This run uses the IHP SG13G2 PDK with a modified .lib file. The gates' delay, capacitance and power values were changed, so the results differ from those of the original IHP SG13G2. The other PDK files (.lef, .gds, wire RC) are unchanged.

$ cat config.mk
export PLATFORM = ihp-sg13g2
export DESIGN_NAME = iterative_divider
export DESIGN_NICKNAME = d
export VERILOG_FILES = /design/src/rtl/muldiv_pkg.sv /design/src/rtl/div_step.sv /design/src/rtl/iterative_divider.sv
export SDC_FILE = /design/constraint.sdc
export NUM_CORES = 1
export LEC_CHECK = 0
export BUFFER_PORTS_ARGS = -buffer_cell sg13g2_buf_2
export CORE_MARGIN = 35
export CORE_UTILIZATION = 30
export DETAILED_ROUTE_END_ITERATION = 10
export LIB_FILES = /design/modified/sg13g2_stdcell_typ_1p20V_25C.lib
export PLACE_DENSITY_LB_ADDON = 0.2
export SLEW_MARGIN = 20
export SYNTH_ARGS = -nofsm -noshare
export SYNTH_HDL_FRONTEND = slang
export SYNTH_HIERARCHICAL = 1
export SYNTH_SLANG_ARGS = --single-unit
export TNS_END_PERCENT = 50
$ cat constraint.sdc
create_clock -name clk -period 4.3 [get_ports clk]
set_clock_uncertainty 0.15 [all_clocks]
set_input_delay 0.86 -clock clk [delete_from_list [all_inputs] [get_ports clk]]
set_output_delay 0.86 -clock clk [all_outputs]
set_load 0.005 [all_outputs]
$ cat src/rtl/muldiv_pkg.sv
// Shared constants and types for the RV32M multiply/divide units.
package muldiv_pkg;

  localparam int DEFAULT_XLEN = 32;

  localparam logic [2:0] F3_DIV  = 3'b100;
  localparam logic [2:0] F3_DIVU = 3'b101;
  localparam logic [2:0] F3_REM  = 3'b110;
  localparam logic [2:0] F3_REMU = 3'b111;

  typedef enum logic [1:0] {
    IDLE    = 2'd0,
    BUSY    = 2'd1,
    SPECIAL = 2'd2,
    DONE    = 2'd3
  } div_state_t;

endpackage

$ cat src/rtl/div_step.sv
// One radix-2 restoring division iteration on unsigned magnitudes.
module div_step
  import muldiv_pkg::*;
#(
  parameter int XLEN = DEFAULT_XLEN
) (
  input  logic [XLEN-1:0] rem,
  input  logic [XLEN-1:0] quo,
  input  logic [XLEN-1:0] divisor,
  output logic [XLEN-1:0] rem_next,
  output logic [XLEN-1:0] quo_next
);

  logic [XLEN:0] shifted;
  logic [XLEN:0] trial;

  // rem < divisor on entry, so the trial difference always fits in XLEN+1 bits.
  always_comb begin
    shifted = {rem, quo[XLEN-1]};
    trial   = shifted - {1'b0, divisor};
    if (trial[XLEN]) begin
      rem_next = shifted[XLEN-1:0];
      quo_next = {quo[XLEN-2:0], 1'b0};
    end else begin
      rem_next = trial[XLEN-1:0];
      quo_next = {quo[XLEN-2:0], 1'b1};
    end
  end

endmodule

$ cat src/rtl/iterative_divider.sv
// Multi-cycle RV32M DIV/DIVU/REM/REMU unit for the EX stage; holds the pipeline
// via stall while iterating one quotient bit per cycle.
module iterative_divider
  import muldiv_pkg::*;
#(
  parameter int XLEN = DEFAULT_XLEN
) (
  input  logic            clk,
  input  logic            reset,
  input  logic            ex_is_div,
  input  logic [2:0]      funct3,
  input  logic [XLEN-1:0] a,
  input  logic [XLEN-1:0] b,
  output logic            stall,
  output logic [XLEN-1:0] result
);

  localparam int CNT_W = $clog2(XLEN);
  localparam logic [XLEN-1:0] MIN_NEG = {1'b1, {(XLEN-1){1'b0}}};

  div_state_t state, state_next;

  logic [2:0]       f3_q;
  logic [XLEN-1:0]  dividend;
  logic [XLEN-1:0]  divisor;
  logic [XLEN-1:0]  rem;
  logic [XLEN-1:0]  quo;
  logic [CNT_W-1:0] count;
  logic             neg_q;
  logic             neg_r;
  logic             div_zero;

  logic [XLEN-1:0]  rem_next;
  logic [XLEN-1:0]  quo_next;

  logic             start_signed;
  logic             b_zero;
  logic             overflow;
  logic             is_rem;

  function automatic logic [XLEN-1:0] mag(input logic [XLEN-1:0] v, input logic sgn);
    return (sgn && v[XLEN-1]) ? (~v + 1'b1) : v;
  endfunction

  function automatic logic [XLEN-1:0] cond_neg(input logic [XLEN-1:0] v, input logic neg);
    return neg ? (~v + 1'b1) : v;
  endfunction

  assign start_signed = (funct3 == F3_DIV) || (funct3 == F3_REM);
  assign b_zero       = (b == '0);
  assign overflow     = start_signed && (a == MIN_NEG) && (b == '1);
  assign is_rem       = (f3_q == F3_REM) || (f3_q == F3_REMU);

  div_step #(.XLEN(XLEN)) u_step (
    .rem      (rem),
    .quo      (quo),
    .divisor  (divisor),
    .rem_next (rem_next),
    .quo_next (quo_next)
  );

  always_ff @(posedge clk or posedge reset) begin
    if (reset) state <= IDLE;
    else       state <= state_next;
  end

  always_comb begin
    state_next = state;
    case (state)
      IDLE:    if (ex_is_div) state_next = (b_zero || overflow) ? SPECIAL : BUSY;
      BUSY:    if (count == '0) state_next = DONE;
      SPECIAL: state_next = DONE;
      DONE:    state_next = IDLE;
      default: state_next = IDLE;
    endcase
  end

  always_comb begin
    stall = 1'b0;
    case (state)
      IDLE:    stall = ex_is_div;
      BUSY:    stall = 1'b1;
      SPECIAL: stall = 1'b1;
      DONE:    stall = 1'b0;
      default: stall = 1'b0;
    endcase
  end

  // Operands are captured once in IDLE; later changes on a/b/funct3 are ignored.
  always_ff @(posedge clk or posedge reset) begin
    if (reset) begin
      f3_q     <= '0;
      dividend <= '0;
      divisor  <= '0;
      rem      <= '0;
      quo      <= '0;
      count    <= '0;
      neg_q    <= 1'b0;
      neg_r    <= 1'b0;
      div_zero <= 1'b0;
      result   <= '0;
    end else begin
      case (state)
        IDLE: begin
          if (ex_is_div) begin
            f3_q     <= funct3;
            dividend <= a;
            divisor  <= mag(b, start_signed);
            rem      <= '0;
            quo      <= mag(a, start_signed);
            count    <= CNT_W'(XLEN-1);
            neg_q    <= start_signed && (a[XLEN-1] ^ b[XLEN-1]);
            neg_r    <= start_signed && a[XLEN-1];
            div_zero <= b_zero;
          end
        end
        SPECIAL: begin
          if (div_zero) result <= is_rem ? dividend : '1;
          else          result <= is_rem ? '0 : MIN_NEG;
        end
        BUSY: begin
          rem   <= rem_next;
          quo   <= quo_next;
          count <= count - 1'b1;
          // Sign fixup folds into the last iteration so DONE only presents the value.
          if (count == '0)
            result <= is_rem ? cond_neg(rem_next, neg_r) : cond_neg(quo_next, neg_q);
        end
        default: ;
      endcase
    end
  end

endmodule

$ cat ihp-sg13g2_excerpts/config.mk
# From ihp-sg13g2/config.mk (excerpt)
# A value set with ?= is a default, which the design's own settings replace.
export DONT_USE_CELLS += \
sg13g2_lgcp_1 \
sg13g2_sighold \
sg13g2_slgcp_1 \
sg13g2_dfrbp_2
export IO_PLACER_V ?= Metal2
export IO_PLACER_H ?= Metal3
export MIN_ROUTING_LAYER    ?= Metal2
export MAX_ROUTING_LAYER    ?= Metal5
$ cat ihp-sg13g2_excerpts/tech.lef
# From ihp-sg13g2/lef/sg13g2_tech.lef (excerpt)
LAYER Metal1
  TYPE ROUTING ;
  DIRECTION HORIZONTAL ;
  PITCH 0.42 ;
  WIDTH 0.16 ;
END Metal1
LAYER Metal2
  TYPE ROUTING ;
  DIRECTION VERTICAL ;
  PITCH 0.48 ;
  WIDTH 0.20 ;
END Metal2
LAYER Metal3
  TYPE ROUTING ;
  DIRECTION HORIZONTAL ;
  PITCH 0.42 ;
  WIDTH 0.20 ;
END Metal3
LAYER Metal4
  TYPE ROUTING ;
  DIRECTION VERTICAL ;
  PITCH 0.48 ;
  WIDTH 0.20 ;
END Metal4
LAYER Metal5
  TYPE ROUTING ;
  DIRECTION HORIZONTAL ;
  PITCH 0.42 ;
  WIDTH 0.20 ;
END Metal5
# From ihp-sg13g2/lef/sg13g2_stdcell.lef (excerpt)
SITE CoreSite
  CLASS CORE ;
  SIZE 0.48 BY 3.78 ;
END CoreSite
$ cat ihp-sg13g2_excerpts/setRC.tcl
# From ihp-sg13g2/setRC.tcl (excerpt)
# Resistance in kohm and capacitance in pF, per um of wire. Final timing uses extracted values instead.
set_layer_rc -layer Metal2 -resistance 2.53519E-03 -capacitance 1.69121E-04
set_layer_rc -layer Metal3 -resistance 1.54329E-03 -capacitance 1.82832E-04
set_layer_rc -layer Metal4 -resistance 6.31424E-04 -capacitance 1.66454E-04
set_layer_rc -layer Metal5 -resistance 6.84051E-04 -capacitance 8.57431E-05
set_wire_rc -signal -resistance 2.07259E-03 -capacitance 1.73072E-04
set_wire_rc -clock -resistance 2.48603E-03 -capacitance 1.44812E-04
$ cat ihp-sg13g2_excerpts/modified/cells.lib
/* Modified .lib (not the original IHP SG13G2 values) */
/* Excerpt of the modified library that the flow read. Cells: for some kinds of gate, the type with
   the most total area after synthesis of run 1. It also covers part of the worst setup path after
   synthesis of run 1. Some of that path's arcs have their delay table, with only the index points
   near the path's slews and loads. Where several tables fit an arc's edges, the slowest sets its
   delay; tables that set no delay on this path are left out. Further tables are examples, with
   their first few index points only. Other cells, attributes and tables are omitted. */
/* /design/modified/sg13g2_stdcell_typ_1p20V_25C.lib (modified) */
library (sg13g2_stdcell_typ_1p20V_25C) {
  delay_model : table_lookup;
  capacitive_load_unit (1,pf);
  leakage_power_unit : "1pW";
  time_unit : "1ns";
  voltage_unit : "1V";
  input_threshold_pct_fall : 50;
  input_threshold_pct_rise : 50;
  nom_voltage : 1.2;
  output_threshold_pct_fall : 50;
  output_threshold_pct_rise : 50;
  slew_lower_threshold_pct_fall : 20;
  slew_lower_threshold_pct_rise : 20;
  slew_upper_threshold_pct_fall : 80;
  slew_upper_threshold_pct_rise : 80;
  power_lut_template (POWER_7x7ds1) {
    variable_1 : input_transition_time;
    variable_2 : total_output_net_capacitance;
  }
  lu_table_template (TIMING_DELAY_7x7ds1) {
    variable_1 : input_net_transition;
    variable_2 : total_output_net_capacitance;
  }
  power_lut_template (passive_POWER_7x1ds1) {
    variable_1 : input_transition_time;
  }
  cell (sg13g2_a21oi_1) {
    area : 9.072;
    cell_leakage_power : 185.453;
    pin (Y) {
      direction : "output";
      function : "!((A1*A2)+B1)";
      max_capacitance : 0.3;
      timing () {
        related_pin : "B1";
        timing_sense : negative_unate;
        timing_type : combinational;
        when : "(A1 * !A2)";
        cell_fall (TIMING_DELAY_7x7ds1) {
          index_1 ("0.0186, 0.0966, 0.174");
          index_2 ("0.001, 0.0234");
          values ( \
            "0.0249324, 0.0832755", \
            "0.0493343, 0.134986", \
            "0.0623195, 0.173621" \
          );
        }
      }
    }
    pin (A1) {
      direction : "input";
      capacitance : 0.00304406;
      rise_capacitance : 0.00301578;
      fall_capacitance : 0.00307234;
    }
    pin (A2) {
      direction : "input";
      capacitance : 0.00307998;
      rise_capacitance : 0.00312678;
      fall_capacitance : 0.00303319;
    }
    pin (B1) {
      direction : "input";
      capacitance : 0.00290707;
      rise_capacitance : 0.00297829;
      fall_capacitance : 0.00283587;
    }
  }
  cell (sg13g2_and2_1) {
    area : 9.072;
    cell_leakage_power : 341.273;
    pin (X) {
      direction : "output";
      function : "(A*B)";
      max_capacitance : 0.3;
      timing () {
        related_pin : "A";
        timing_sense : positive_unate;
        timing_type : combinational;
        cell_rise (TIMING_DELAY_7x7ds1) {
          index_1 ("0.0186, 0.0966, 0.174");
          index_2 ("0.001, 0.0234");
          values ( \
            "0.0656345, 0.133731", \
            "0.0975023, 0.166563", \
            "0.118415, 0.188293" \
          );
        }
      }
    }
    pin (A) {
      direction : "input";
      capacitance : 0.00213575;
      rise_capacitance : 0.00213727;
      fall_capacitance : 0.00213422;
    }
    pin (B) {
      direction : "input";
      capacitance : 0.00213034;
      rise_capacitance : 0.00217518;
      fall_capacitance : 0.0020855;
    }
  }
  cell (sg13g2_buf_1) {
    area : 7.2576;
    cell_leakage_power : 205.19;
    pin (X) {
      direction : "output";
      function : "A";
      max_capacitance : 0.3;
    }
    pin (A) {
      direction : "input";
      capacitance : 0.00237656;
      rise_capacitance : 0.00240737;
      fall_capacitance : 0.00234575;
    }
  }
  cell (sg13g2_buf_8) {
    area : 23.5872;
    pin (X) {
      direction : "output";
      function : "A";
      max_capacitance : 2.4;
      timing () {
        related_pin : "A";
        timing_sense : positive_unate;
        timing_type : combinational;
        cell_rise (TIMING_DELAY_7x7ds1) {
          index_1 ("0.0186, 0.0966");
          index_2 ("0.001, 0.1872");
          values ( \
            "0.0614574, 0.141582", \
            "0.103046, 0.184465" \
          );
        }
      }
    }
    pin (A) {
      direction : "input";
      capacitance : 0.00899407;
      rise_capacitance : 0.00914429;
      fall_capacitance : 0.00884386;
    }
  }
  cell (sg13g2_dfrbpq_1) {
    area : 48.9888;
    cell_leakage_power : 1112.92;
    pin (Q) {
      direction : "output";
      function : "IQ";
      max_capacitance : 0.3;
      timing () {
        related_pin : "CLK";
        timing_sense : non_unate;
        timing_type : rising_edge;
        cell_rise (TIMING_DELAY_7x7ds1) {
          index_1 ("0.0186, 0.0966");
          index_2 ("0.001, 0.0234");
          values ( \
            "0.167254, 0.237065", \
            "0.207455, 0.277881" \
          );
        }
      }
    }
    pin (CLK) {
      direction : "input";
      capacitance : 0.00310204;
      rise_capacitance : 0.00332567;
      fall_capacitance : 0.00284114;
      internal_power () {
        rise_power (passive_POWER_7x1ds1) {
          index_1 ("0.0186, 0.0966, 0.174");
          values ( \
            "0.013698, 0.013219, 0.0132518" \
          );
        }
      }
    }
    pin (D) {
      direction : "input";
      capacitance : 0.00158997;
      rise_capacitance : 0.00157867;
      fall_capacitance : 0.00160129;
    }
    pin (RESET_B) {
      direction : "input";
      capacitance : 0.00569706;
      rise_capacitance : 0.00570818;
      fall_capacitance : 0.00568779;
    }
    ff (IQ,IQN) {
      clear : "RESET_B'";
      clocked_on : "CLK";
      next_state : "D";
    }
  }
  cell (sg13g2_inv_1) {
    area : 5.4432;
    cell_leakage_power : 111.516;
    pin (Y) {
      direction : "output";
      function : "!(A)";
      max_capacitance : 0.3;
      timing () {
        related_pin : "A";
        timing_sense : negative_unate;
        timing_type : combinational;
        cell_rise (TIMING_DELAY_7x7ds1) {
          index_1 ("0.0186, 0.0966");
          index_2 ("0.001, 0.0234");
          values ( \
            "0.0185082, 0.0764072", \
            "0.0358501, 0.114641" \
          );
        }
      }
    }
    pin (A) {
      direction : "input";
      capacitance : 0.00255203;
      rise_capacitance : 0.00259809;
      fall_capacitance : 0.00250598;
    }
  }
  cell (sg13g2_mux2_1) {
    area : 18.144;
    cell_leakage_power : 551.799;
    pin (X) {
      direction : "output";
      function : "(!S*A0)+(S*A1)";
      max_capacitance : 0.3;
      timing () {
        related_pin : "S";
        timing_sense : negative_unate;
        timing_type : combinational;
        when : "(A0 * !A1)";
        cell_fall (TIMING_DELAY_7x7ds1) {
          index_1 ("0.174, 0.3294, 0.6408");
          index_2 ("0.001, 0.0234, 0.039");
          values ( \
            "0.218391, 0.292843, 0.333973", \
            "0.252874, 0.327432, 0.368449", \
            "0.303311, 0.377897, 0.419021" \
          );
        }
      }
      internal_power () {
        related_pin : "S";
        rise_power (POWER_7x7ds1) {
          index_1 ("0.0186, 0.0966, 0.174");
          index_2 ("0.001, 0.0234, 0.039");
          values ( \
            "0.0105291, 0.0109705, 0.0110024", \
            "0.0104231, 0.0108422, 0.01091", \
            "0.0103869, 0.0107239, 0.0107953" \
          );
        }
      }
    }
    pin (A0) {
      direction : "input";
      capacitance : 0.00261372;
      rise_capacitance : 0.00265363;
      fall_capacitance : 0.0025738;
    }
    pin (A1) {
      direction : "input";
      capacitance : 0.00271153;
      rise_capacitance : 0.00275129;
      fall_capacitance : 0.00267178;
    }
    pin (S) {
      direction : "input";
      capacitance : 0.00474729;
      rise_capacitance : 0.00479079;
      fall_capacitance : 0.00470379;
    }
  }
  cell (sg13g2_nand2_1) {
    area : 7.2576;
    cell_leakage_power : 113.744;
    pin (Y) {
      direction : "output";
      function : "!(A*B)";
      max_capacitance : 0.3;
    }
    pin (A) {
      direction : "input";
      capacitance : 0.0034054;
      rise_capacitance : 0.00345462;
      fall_capacitance : 0.00335618;
    }
    pin (B) {
      direction : "input";
      capacitance : 0.00351418;
      rise_capacitance : 0.00365332;
      fall_capacitance : 0.00337504;
    }
  }
  cell (sg13g2_nand3b_1) {
    area : 12.7008;
    pin (Y) {
      direction : "output";
      function : "!(!A_N*B*C)";
      max_capacitance : 0.3;
      timing () {
        related_pin : "B";
        timing_sense : negative_unate;
        timing_type : combinational;
        cell_fall (TIMING_DELAY_7x7ds1) {
          index_1 ("0.3294, 0.6408");
          index_2 ("0.001, 0.0234");
          values ( \
            "0.111584, 0.285862", \
            "0.141435, 0.365773" \
          );
        }
      }
    }
    pin (A_N) {
      direction : "input";
      capacitance : 0.00262262;
      rise_capacitance : 0.00265797;
      fall_capacitance : 0.00258726;
    }
    pin (B) {
      direction : "input";
      capacitance : 0.00350825;
      rise_capacitance : 0.00363297;
      fall_capacitance : 0.00338351;
    }
    pin (C) {
      direction : "input";
      capacitance : 0.00352801;
      rise_capacitance : 0.00367116;
      fall_capacitance : 0.00338487;
    }
  }
  cell (sg13g2_nor2_1) {
    area : 7.2576;
    cell_leakage_power : 129.361;
    pin (Y) {
      direction : "output";
      function : "!(A+B)";
      max_capacitance : 0.3;
    }
    pin (A) {
      direction : "input";
      capacitance : 0.00297987;
      rise_capacitance : 0.00295194;
      fall_capacitance : 0.0030078;
    }
    pin (B) {
      direction : "input";
      capacitance : 0.00286068;
      rise_capacitance : 0.00293291;
      fall_capacitance : 0.00278843;
    }
  }
  cell (sg13g2_nor3_2) {
    area : 16.3296;
    pin (Y) {
      direction : "output";
      function : "!(A+B+C)";
      max_capacitance : 0.6;
      timing () {
        related_pin : "B";
        timing_sense : negative_unate;
        timing_type : combinational;
        cell_rise (TIMING_DELAY_7x7ds1) {
          index_1 ("0.0186, 0.0966, 0.174");
          index_2 ("0.001, 0.0468, 0.078");
          values ( \
            "0.0925174, 0.385235, 0.581502", \
            "0.127618, 0.426838, 0.62388", \
            "0.148441, 0.464285, 0.661704" \
          );
        }
      }
    }
    pin (A) {
      direction : "input";
      capacitance : 0.0056445;
      rise_capacitance : 0.00558003;
      fall_capacitance : 0.00570896;
    }
    pin (B) {
      direction : "input";
      capacitance : 0.00563676;
      rise_capacitance : 0.00563515;
      fall_capacitance : 0.00563837;
    }
    pin (C) {
      direction : "input";
      capacitance : 0.00546041;
      rise_capacitance : 0.00562829;
      fall_capacitance : 0.00529253;
    }
  }
  cell (sg13g2_o21ai_1) {
    area : 9.072;
    cell_leakage_power : 158.3;
    pin (Y) {
      direction : "output";
      function : "!((A1+A2)*B1)";
      max_capacitance : 0.3;
      timing () {
        related_pin : "A1";
        timing_sense : negative_unate;
        timing_type : combinational;
        cell_rise (TIMING_DELAY_7x7ds1) {
          index_1 ("0.0186, 0.0966");
          index_2 ("0.001, 0.0234, 0.039");
          values ( \
            "0.0848887, 0.284006, 0.42035", \
            "0.121092, 0.325161, 0.461863" \
          );
        }
      }
      internal_power () {
        related_pin : "B1";
        rise_power (POWER_7x7ds1) {
          index_1 ("0.0186, 0.0966");
          index_2 ("0.001, 0.0234");
          values ( \
            "0.00281361, 0.00366683", \
            "0.00255881, 0.0032747" \
          );
        }
      }
    }
    pin (A1) {
      direction : "input";
      capacitance : 0.00316926;
      rise_capacitance : 0.00325633;
      fall_capacitance : 0.00308218;
    }
    pin (A2) {
      direction : "input";
      capacitance : 0.00314016;
      rise_capacitance : 0.00331589;
      fall_capacitance : 0.00296444;
    }
    pin (B1) {
      direction : "input";
      capacitance : 0.00301705;
      rise_capacitance : 0.00310164;
      fall_capacitance : 0.00293246;
    }
  }
  cell (sg13g2_or4_1) {
    area : 14.5152;
    cell_leakage_power : 183.681;
    pin (X) {
      direction : "output";
      function : "(A+B+C+D)";
      max_capacitance : 0.3;
      timing () {
        related_pin : "A";
        timing_sense : positive_unate;
        timing_type : combinational;
        cell_fall (TIMING_DELAY_7x7ds1) {
          index_1 ("0.0186, 0.0966, 0.174, 0.3294");
          index_2 ("0.001, 0.0234, 0.039");
          values ( \
            "0.175145, 0.256894, 0.295494", \
            "0.199759, 0.281489, 0.320764", \
            "0.217515, 0.299833, 0.338777", \
            "0.244001, 0.328343, 0.367966" \
          );
        }
      }
    }
    pin (A) {
      direction : "input";
      capacitance : 0.00245846;
      rise_capacitance : 0.00247097;
      fall_capacitance : 0.00244595;
    }
    pin (B) {
      direction : "input";
      capacitance : 0.00237229;
      rise_capacitance : 0.00240564;
      fall_capacitance : 0.00233896;
    }
    pin (C) {
      direction : "input";
      capacitance : 0.00234117;
      rise_capacitance : 0.0023896;
      fall_capacitance : 0.00229275;
    }
    pin (D) {
      direction : "input";
      capacitance : 0.00226318;
      rise_capacitance : 0.00236224;
      fall_capacitance : 0.00216411;
    }
  }
  cell (sg13g2_xnor2_1) {
    area : 14.5152;
    cell_leakage_power : 264.883;
    pin (Y) {
      direction : "output";
      function : "!(A^B)";
      max_capacitance : 0.3;
      timing () {
        related_pin : "A";
        timing_sense : non_unate;
        timing_type : combinational;
        cell_rise (TIMING_DELAY_7x7ds1) {
          index_1 ("0.0186, 0.0966, 0.174");
          index_2 ("0.001, 0.0234, 0.039");
          values ( \
            "0.0440608, 0.150996, 0.223841", \
            "0.0663696, 0.177052, 0.250192", \
            "0.0802282, 0.199557, 0.273329" \
          );
        }
      }
    }
    pin (A) {
      direction : "input";
      capacitance : 0.00556557;
      rise_capacitance : 0.00559843;
      fall_capacitance : 0.00553271;
    }
    pin (B) {
      direction : "input";
      capacitance : 0.00503743;
      rise_capacitance : 0.00505851;
      fall_capacitance : 0.00501634;
    }
  }
}
(results with the modified .lib)
The excerpt's cells in the synthesized netlist of run 1
- cells by type (cell type ; count ; total area (sq um)):
    dfrbpq_1 ; 172 ; 8426.1
    o21ai_1 ; 198 ; 1796.3
    mux2_1 ; 79 ; 1433.4
    xnor2_1 ; 97 ; 1408.0
    buf_1 ; 186 ; 1349.9
    nor2_1 ; 171 ; 1241.0
    a21oi_1 ; 137 ; 1242.9
    nand2_1 ; 165 ; 1197.5
    inv_1 ; 108 ; 587.9
    or4_1 ; 21 ; 304.8
    and2_1 ; 29 ; 263.1
    buf_8 ; 9 ; 212.3
    nand3b_1 ; 12 ; 152.4
    nor3_2 ; 6 ; 98.0
    types not in the excerpt (24) ; 675 ; 7593.9
    all cells ; 2065 ; 27307.4

Worst setup path after synthesis of run 1, arc by arc
OpenSTA, ideal clock, no wires.
- path kind: register -> register
- launch clock arrival: 0.0000 ns
- arc by arc (cell type ; timing arc ; edges ; input transition (ns) ; load (pF) ; cell delay (ns) ; output arrival (ns)):
    dfrbpq_1 ; CLK->Q ; rise->rise ; 0.0000 ; 0.0079 ; 0.1792 ; 0.1792
    nor2b_2 ; B_N->Y ; rise->rise ; 0.0468 ; 0.0091 ; 0.1664 ; 0.3456
    buf_8 ; A->X ; rise->rise ; 0.0930 ; 0.0299 ; 0.1138 ; 0.4594
    a221oi_1 ; B2->Y ; rise->fall ; 0.0348 ; 0.0061 ; 0.0872 ; 0.5466
    a22oi_1 ; A2->Y ; fall->rise ; 0.0988 ; 0.0145 ; 0.1940 ; 0.7406
    a221oi_1 ; A1->Y ; rise->fall ; 0.1794 ; 0.0054 ; 0.1534 ; 0.8940
    or4_1 ; A->X ; fall->fall ; 0.1194 ; 0.0027 ; 0.2112 ; 1.1052
    buf_2 ; A->X ; fall->fall ; 0.0389 ; 0.0125 ; 0.0946 ; 1.1998
    a221oi_1 ; B1->Y ; fall->rise ; 0.0363 ; 0.0053 ; 0.1570 ; 1.3568
    a221oi_1 ; C1->Y ; rise->fall ; 0.1531 ; 0.0056 ; 0.0880 ; 1.4448
    nor3_2 ; B->Y ; fall->rise ; 0.1024 ; 0.0113 ; 0.1967 ; 1.6415
    a21o_1 ; A1->X ; rise->rise ; 0.1615 ; 0.0091 ; 0.1837 ; 1.8252
    buf_8 ; A->X ; rise->rise ; 0.0614 ; 0.0350 ; 0.0990 ; 1.9242
    buf_8 ; A->X ; rise->rise ; 0.0359 ; 0.0250 ; 0.0810 ; 2.0052
    a21oi_1 ; A1->Y ; rise->fall ; 0.0294 ; 0.0030 ; 0.0582 ; 2.0634
    nor4_1 ; A->Y ; fall->rise ; 0.0490 ; 0.0034 ; 0.2211 ; 2.2845
    nand4_1 ; A->Y ; rise->fall ; 0.1758 ; 0.0204 ; 0.2540 ; 2.5386
    nor4_2 ; C->Y ; fall->rise ; 0.2427 ; 0.0232 ; 0.4085 ; 2.9470
    nand3b_1 ; B->Y ; rise->fall ; 0.3846 ; 0.0037 ; 0.1391 ; 3.0862
    buf_4 ; A->X ; fall->fall ; 0.0954 ; 0.0171 ; 0.1216 ; 3.2078
    nor4_2 ; C->Y ; fall->rise ; 0.0336 ; 0.0077 ; 0.1947 ; 3.4025
    mux2_1 ; S->X ; rise->fall ; 0.1966 ; 0.0030 ; 0.2300 ; 3.6325
    a221oi_1 ; A2->Y ; fall->rise ; 0.0414 ; 0.0030 ; 0.1626 ; 3.7951
    a21oi_1 ; B1->Y ; rise->fall ; 0.1220 ; 0.0016 ; 0.0561 ; 3.8512
- arrival: 3.8512 ns
- data required time: 4.0136 ns
- path slack: 0.1624 ns

(results with the modified .lib)
==> metrics.csv, run 1 <==
metric,value,unit
dr.pass1.iters,7,
grt_usage,0.07358,
syn_avg_cell_area,13.23,sq um
worstHoldPathType,register to register,
syn2layout_area_growth,18.36,%
drive_gt1_frac,0.1126,
fin_crit_sh,1.033,
drv_fanout,1,
cts.path.max_buffers,3,
fillers,5935,
rsz0062_at_grt,true,
min_from,dividend[0]$_DFFE_PP0P_,
criticalPathCategory,register to register,
ys_ff_latch,172,
drt-initial-drc-count,1213,
setup_slack,-0.1421,ns
wl,80.55,mm
vias_per_cell,6.799,
die_h,371.7,microns
power_leakage,7631,nW
synthesis.area,0.02731,sq mm
worst_pin_slew,0.7193,ns
grt_pass1_wl,118.1,mm
syn_inst,2065,
yosys.area.top_type,dfrbpq_1,
clock-sinks,172,
ys_top_cells_by_count,"o21ai_1 (198), buf_1 (186), dfrbpq_1 (172)",
critPathLaunch,divisor[6]$_DFFE_PP0P_,
violations,"max-fanout violations, negative setup slack",
peakVddDrop,17600,uV
ys_warn_count,4,
outcome,"complete, but fails checks",
power_density,471.6,mW/mm^2
clk_latency,0.34,ns
cts_tree,built,
antenna_found_initial,0,
max_clock_freq,225.1,MHz
hold_ws,0.1609,ns
core_area,0.09002,sq mm
cts_root_buf,buf_16,
final_nets,2494,
row_count,79,
die_w,371.7,microns
worst_path_max_delay_cell,a21oi_1,
ys_seq_area_frac,0.3086,
critPathMaxFanout,4,
via_count,16560,
synth_area_leaders,"dfrbpq_1 (31%), o21ai_1 (6.6%), mux2_1 (5.2%), xnor2_1 (5.2%), buf_1 (4.9%)",
critPathMaxStageDelay,0.28,ns
cts.clk_slew.worst_paths,0.03,ns
start_util,0.3034,
grt.overflow.total,0,
ys_types,38,
syn_nets,2135,
max_cap_viol_count,0,
worstPathArrival,4.50,ns
grt_pass1_vias,16050,
cts_buffers,49,
hold_viol,0,
gp_congestion,0.4959,
die-area,0.1382,sq mm
r2r_start,divisor[6]$_DFFE_PP0P_,
dpl.hpwl,65.16,mm
synth_top_area_frac,0.3086,
wl_per_cell,33.08,microns
slew_viol_final,0,
cpMostUsedCell,buf_1,
synth_ff_type,dfrbpq_1,
synth.most_common_cell,o21ai_1,
placed_area,0.02920,sq mm
endpoint_kind,register,
cts.hold.buffers_added,0,
portBuffers,102,
tap_cells,0,
period_needed,4.442,ns
ant_nets,0,
final_area,0.03232,sq mm
relSlewSlack,0.7131,
startpoint_type,register,
final_core_util,0.3591,
boundaryPins,103,
drc,0,
grt_max_degree,17,
htree_levels,5,
setup_viol,8,
cp_data_required_time,4.36,ns
[metrics by stage]
stage               power (mW)  setup WS, ns  TNS [ns]  cells
detailed placement       11.10       -0.2441    -3.306   2316
global placement         11.04       -0.1252    -1.018   2316
CTS                      15.00      -0.01958  -0.05515   2398
global route             16.00       -0.4286    -5.657   2434
finish                   15.24       -0.1421   -0.3564   2435
floorplan                9.245       0.08778         0   2065
[cell families after synthesis]
family          after synthesis  share of synthesized area
mux                          80                    0.05389
simple gates                868                     0.2989
buf+inv                     332                    0.09149
xor+xnor                    134                    0.07123
flops                       172                     0.3086
compound gates              479                     0.1760
[report_power, final]
group	internal (mW)	switching, mW
clock	3.03	0.709
sequential	3.95	0.497
combinational	3.60	3.44
[layer usage]
| metal | track usage | wire length [microns] | vias to the layer above | share of wire |
|---|---|---|---|---|
| Metal5 | 0 | 61 | - | 0.00076 |
| Metal4 | 0.002964 | 3830 | 13 | 0.048 |
| Metal3 | 0.1201 | 36030 | 623 | 0.45 |
| Metal2 | 0.1767 | 40630 | 7766 | 0.50 |
| Metal1 | - | - | 8153 | - |
[critical path: cells and delay by family (launching register included)]
kind / cells / cell delay, ns
XOR/XNOR: 1 / 0.13
buffers and inverters: 13 / 1.13
multiplexers: 2 / 0.33
AND/OR/NAND/NOR: 6 / 1.14
AO/OA/AOI/OAI: 7 / 1.21
flip-flops: 1 / 0.20
[area by class of cell]
type	count	area [sq um]	area share
multi-input cells	1561	16570	0.5128
flip-flops and latches	172	8426	0.2607
repair buffers	532	4398	0.1361
clock buffers	61	2332	0.07213
inverters	108	587.9	0.01819
diodes	1	5.443	0.0001684
[timing repair]
action                     in CTS  in global routing
hold endpoints to repair        0                  0
resized for setup              12                 31
setup endpoints to repair      26                 29
setup buffers                  21                 38
pin swaps                      17                 43
[final timing paths]
check	slack, ns	cells past startpoint	to
worst max-delay path	-0.14	29	result[31]$_DFFE_PP0P_
worst min-delay path	0.16	2	dividend[0]$_DFFE_PP0P_
worst max register to register	-0.14	29	result[31]$_DFFE_PP0P_
worst min register to register	0.16	2	dividend[0]$_DFFE_PP0P_
max in group asynchronous	2.21	5	quo[26]$_DFFE_PP0P_
min in group asynchronous	0.96	3	result[15]$_DFFE_PP0P_
[placed cells by master, fill, tap and decap left out, drive strengths merged, types with 11 or more instances in the layout]
cell type  synthesis  layout
nand3             74      74
and4              16      16
a22oi             79      79
a221oi            45      45
nand3b            12      12
and3              11      11
nor2             174     174
nor4              81      81
a21oi            138     138
nand2            166     166
nor2b             51      51
nor3              78      78
xor2              37      37
or3               13      13
inv              108     108
nand4             79      79
buf              224     593
or2               15      15
a21o              19      19
and2              29      29
mux2              79      79
or4               21      21
dfrbpq           172     172
nand2b            48      48
xnor2             97      97
o21ai            198     198
[sequential cells by signal, summed over array words and instances (netlist names), 2 cells and up]
| register | flops |
|---|---|
| state | 2 |
| result | 32 |
| rem | 32 |
| dividend | 32 |
| divisor | 32 |
| quo | 32 |
| f3_q | 2 |
| count | 5 |
No activity file was read; power rests on OpenSTA's default activity.
==> inputs of run 2 (changes only) <==
Settings changed: ABC_AREA from default to 1.
Clock period 4.3 ns to 5.4 ns, I/O delays scaled along.
(results with the modified .lib)
==> run 2 against run 1 <==
The flow finishes with violations (max-fanout violations). Sequential power fell by 22%. Critical path depth rose by 38. Total power fell by 33%. Largest power group unchanged. Highest routed layer is now Metal4.
==> metrics.csv, run 2 <==
metric,value,unit
drv_fanout,1,
critPathMaxFanout,5,
syn_avg_cell_area,12.27,sq um
grt_pass1_wl,82.39,mm
ys_warn_count,4,
die_w,345.7,microns
start_util,0.3042,
die_h,345.7,microns
worst_path_max_delay_cell,dfrbpq_2,
dpl.hpwl,43.88,mm
grt_usage,0.05832,
layout_common_cells,"nand2_1 (423), o21ai_1 (292), inv_1 (282), dfrbpq_1 (169), buf_1 (159)",
portBuffers,102,
max_clock_freq,204.8,MHz
relSlewSlack,0.7734,
htree_levels,5,
cts_tree,built,
wl_per_cell,26.23,microns
core_area,0.07499,sq mm
cts_buffers,49,
cp_data_required_time,5.56,ns
setup_viol,0,
syn_inst,1859,
row_count,72,
wl_metal2,29.88,mm
power_density,396.9,mW/mm^2
peakVddDrop,9463,uV
max_cap_viol_count,0,
wl,54.48,mm
cts.path.max_buffers,3,
grt_max_degree,17,
criticalPathCategory,register to register,
ys_seq_area_frac,0.3694,
synthesis.area,0.02281,sq mm
dr.pass1.iters,4,
fin_setup_tns,0,ns
drive_gt1_frac,0.1218,
synth_top_area_frac,0.3694,
metal4WireLength,875,microns
diodes,0,
final_common_cell,nand2_1,
yosys.area.top_type,dfrbpq_1,
cpMostUsedCell,nand3_1,
wl_metal3,23.73,mm
synth.most_common_cell,nand2_1,
cts.hold.buffers_added,0,
tap_cells,0,
antenna_found_initial,0,
grt.overflow.total,0,
ys_top_cells_by_count,"nand2_1 (427), o21ai_1 (292), inv_1 (283)",
final_area,0.02568,sq mm
outcome,"complete, but fails checks",
cts.clk_slew.worst_paths,0.04,ns
drc,0,
boundaryPins,103,
ant_nets,0,
hold_viol,0,
ys_ff_latch,172,
gp_congestion,0.4951,
critPathMaxStageDelay,0.21,ns
period_needed,4.884,ns
die-area,0.1195,sq mm
clock-sinks,172,
vias_per_cell,5.778,
slew_viol_final,0,
endpoint_kind,register,
drt-initial-drc-count,488,
grt_pass1_vias,12230,
startpoint_type,register,
worstHoldPathType,register to register,
syn_nets,1929,
worstPathArrival,5.04,ns
syn2layout_area_growth,12.58,%
via_count,12000,
final_nets,2137,
ys_types,28,
final_core_util,0.3425,
synth_area_leaders,"dfrbpq_1 (37%), nand2_1 (14%), o21ai_1 (12%), inv_1 (6.8%), xnor2_1 (6.6%)",
fin_crit_sh,0.9044,
r2r_slack,0.52,ns
power_leakage,6438,nW
cts_root_buf,buf_8,
worst_pin_slew,0.5682,ns
violations,max-fanout violations,
placed_area,0.02380,sq mm
clk_latency,0.44,ns
synth_ff_type,dfrbpq_1,
run 2: worst paths after layout:
check	from	to	cells past startpoint
worst min register to register	quo[30]$_DFFE_PP0P_	quo[30]$_DFFE_PP0P_	2
max in group asynchronous	reset	f3_q[2]$_DFFE_PP0P_	6
worst max-delay path	rem[0]$_DFFE_PP0P_	result[30]$_DFFE_PP0P_	67
min in group asynchronous	reset	divisor[7]$_DFFE_PP0P_	2
worst min-delay path	quo[30]$_DFFE_PP0P_	quo[30]$_DFFE_PP0P_	2
worst max register to register	rem[0]$_DFFE_PP0P_	result[30]$_DFFE_PP0P_	67
run 2: cell families after synthesis:
| kind of cell | synth area share |
|---|---|
| xor gates and xnor gates | 0.07000 |
| DFF | 0.3694 |
| buffers and inverters | 0.1259 |
| AOI/OAI and AO/OA | 0.1519 |
| and+or+nand+nor | 0.2740 |
| muxes | 0.008750 |
run 2: layout make-up:
type,instances,area [sq um]
Timing Repair Buffer,267,2177
Multi-Input combinational cell,1250,11530
Clock buffer,61,1613
Fill cell,5110,49300
Sequential cell,172,8432
Inverter,327,1927
run 2: what timing repair did:
item                                    in CTS  in global routing
setup buffers                                0                 27
gates resized for setup                      0                 14
endpoints found under the setup margin       0                 16
run 2: worst max-delay path, delay by kind of cell, from the launching register on:
family	cells	cell delay [ns]
DFF	1	0.21
buffers and inverters	16	0.85
xor gates and xnor gates	2	0.26
and+or+nand+nor	49	3.30
run 2: through the flow:
| step | hold slack, ns | setup slack, ns | total power, mW | cells |
|---|---|---|---|---|
| global route | 0.1777 | -0.05584 | 10.85 | 2077 |
| floorplan | 0.1318 | 0.9678 | 7.020 | 1859 |
| CTS | 0.1631 | 0.2925 | 10.07 | 2050 |
| detailed placement | 0.1486 | 0.3256 | 7.913 | 1989 |
| finish | 0.1625 | 0.5164 | 10.19 | 2077 |
| global placement | 0.1513 | 0.4301 | 7.889 | 1989 |
run 2: routing by layer:
layer	up-vias	track usage	share of wire
Metal1	6414	-	-
Metal2	5446	0.1434	0.55
Metal3	141	0.09443	0.44
Metal4	0	0	0.016
Metal5	-	0	0
run 2: power breakdown:
group | internal, mW | total, mW | switching, mW
Clock | 1.65 | 2.13 | 0.481
Sequential | 3.21 | 3.47 | 0.265
Combinational | 2.16 | 4.59 | 2.43
Total | 7.01 | 10.2 | 3.17
==> inputs of run 3 (changes only) <==
Settings changed: RECOVER_POWER from default to 25.
(results with the modified .lib)
==> run 3 against run 2 <==
The flow still finishes with violations (max-fanout violations). Total power about the same. Non-clock buffer count unchanged. Cell count unchanged. Clock power about the same. Maximum frequency up 0.43%.
==> metrics.csv, run 3 (same netlist as run 2, synthesis figures left out) <==
metric,value,unit
final_common_cell,nand2_1,
cp_data_required_time,5.56,ns
via_count,12010,
wl_metal3,23.70,mm
tap_cells,0,
htree_levels,5,
clk_latency,0.44,ns
hold_viol,0,
wl_per_cell,26.22,microns
gp_congestion,0.4951,
worst_pin_slew,0.5696,ns
ant_nets,0,
violations,max-fanout violations,
worstPathArrival,5.02,ns
portBuffers,102,
startpoint_type,register,
post-place-ws,0.3256,ns
placed_area,0.02380,sq mm
relSlewSlack,0.7728,
cts_buffers,49,
core_area,0.07499,sq mm
crit_family,simple AND/OR/NAND/NOR gates,
grt_usage,0.05832,
drt-initial-drc-count,516,
criticalPathCategory,register to register,
die_h,345.7,microns
period_needed,4.863,ns
die-area,0.1195,sq mm
grt_pass1_vias,12230,
worst_path_max_delay_cell,dfrbpq_2,
syn2layout_area_growth,12.54,%
power_density,396.8,mW/mm^2
max_clock_freq,205.7,MHz
critPathMaxStageDelay,0.21,ns
cts.clk_slew.worst_paths,0.04,ns
worstHoldPathType,register to register,
wl,54.46,mm
grt_pass1_wl,82.39,mm
hold_ws,0.1616,ns
clock-sinks,172,
cts.path.max_buffers,3,
vias_per_cell,5.784,
instances_no_fill,2077,
peakVddDrop,9429,uV
diodes,0,
final_area,0.02567,sq mm
endpoint_kind,register,
dpl.hpwl,43.88,mm
dr.pass1.iters,4,
boundaryPins,103,
placed_cells,1989,
layout_common_cells,"nand2_1 (423), o21ai_1 (292), inv_1 (282), dfrbpq_1 (169), buf_1 (164)",
grt_max_degree,17,
metal4WireLength,926,microns
cpMostUsedCell,nand3_1,
cts_root_buf,buf_8,
drv_fanout,1,
grt.overflow.total,0,
drive_gt1_frac,0.1194,
critPathMaxFanout,5,
max_cap_viol_count,0,
slew_viol_final,0,
row_count,72,
drc,0,
outcome,"complete, but fails checks",
fin_crit_sh,0.9005,
setup_slack,0.5375,ns
cts_tree,built,
power_leakage,6437,nW
setup_viol,0,
wl_metal2,29.83,mm
start_util,0.3042,
die_w,345.7,microns
crit_buf_inv,16,
final_nets,2137,
antenna_found_initial,0,
-- run 3: cell types whose count changed in the layout (fill, tap and decap cells not counted) --
cell	delta
buf_1	+5
buf_2	-5
-- run 3: report_power, final --
part / switching [mW] / internal (mW)
clock: 0.483 / 1.65
combinational: 2.42 / 2.16
sequential: 0.264 / 3.21
-- run 3: tightest hold or removal path, stage by stage, from the launching register on --
cell and delay [ns]:
dfrbpq_1 0.19, nand2_1 0.04, nand2_1 0.05
-- run 3: what timing repair did --
item / 4_1_cts / 5_1_grt
resized for setup: 0 / 14
endpoints found under the setup margin: 0 / 16
setup buffers: 0 / 27
hold buffers: 0 / 0
endpoints found under the hold margin: 0 / 0
-- run 3: routing by layer --
metal	up-vias	part of all wire	GRT usage
Metal1	6411	-	-
Metal2	5444	0.55	0.1434
Metal3	158	0.44	0.09443
Metal4	0	0.017	0
Metal5	-	0	0
-- run 3: path summary, 6_finish.rpt --
kind	start	endpoint	slack [ns]	depth (start not counted)
worst max-delay path	rem[0]$_DFFE_PP0P_	result[30]$_DFFE_PP0P_	0.54	67
worst min-delay path	quo[30]$_DFFE_PP0P_	quo[30]$_DFFE_PP0P_	0.16	2
worst max register to register	rem[0]$_DFFE_PP0P_	result[30]$_DFFE_PP0P_	0.54	67
worst min register to register	quo[30]$_DFFE_PP0P_	quo[30]$_DFFE_PP0P_	0.16	2
max in group asynchronous	reset	f3_q[2]$_DFFE_PP0P_	3.00	6
min in group asynchronous	reset	divisor[7]$_DFFE_PP0P_	0.88	2
-- run 3: final cells by class --
cell class / count / area [sq um]
inverters: 327 / 1927
multi-input cells: 1250 / 11530
fillers: 5114 / 49310
flip-flops and latches: 172 / 8432
repair buffers: 267 / 2168
clock buffers: 61 / 1613
-- run 3: metrics by stage --
stage	util	setup TNS, ns	total power [mW]
6_report	0.3424	0	10.19
5_1_grt	0.3424	-0.1219	10.85
4_1_cts	0.3389	0	10.07
3_5_place_dp	0.3173	0	7.913
3_3_place_gp	0.3173	0	7.889
2_1_floorplan	-	0	7.020
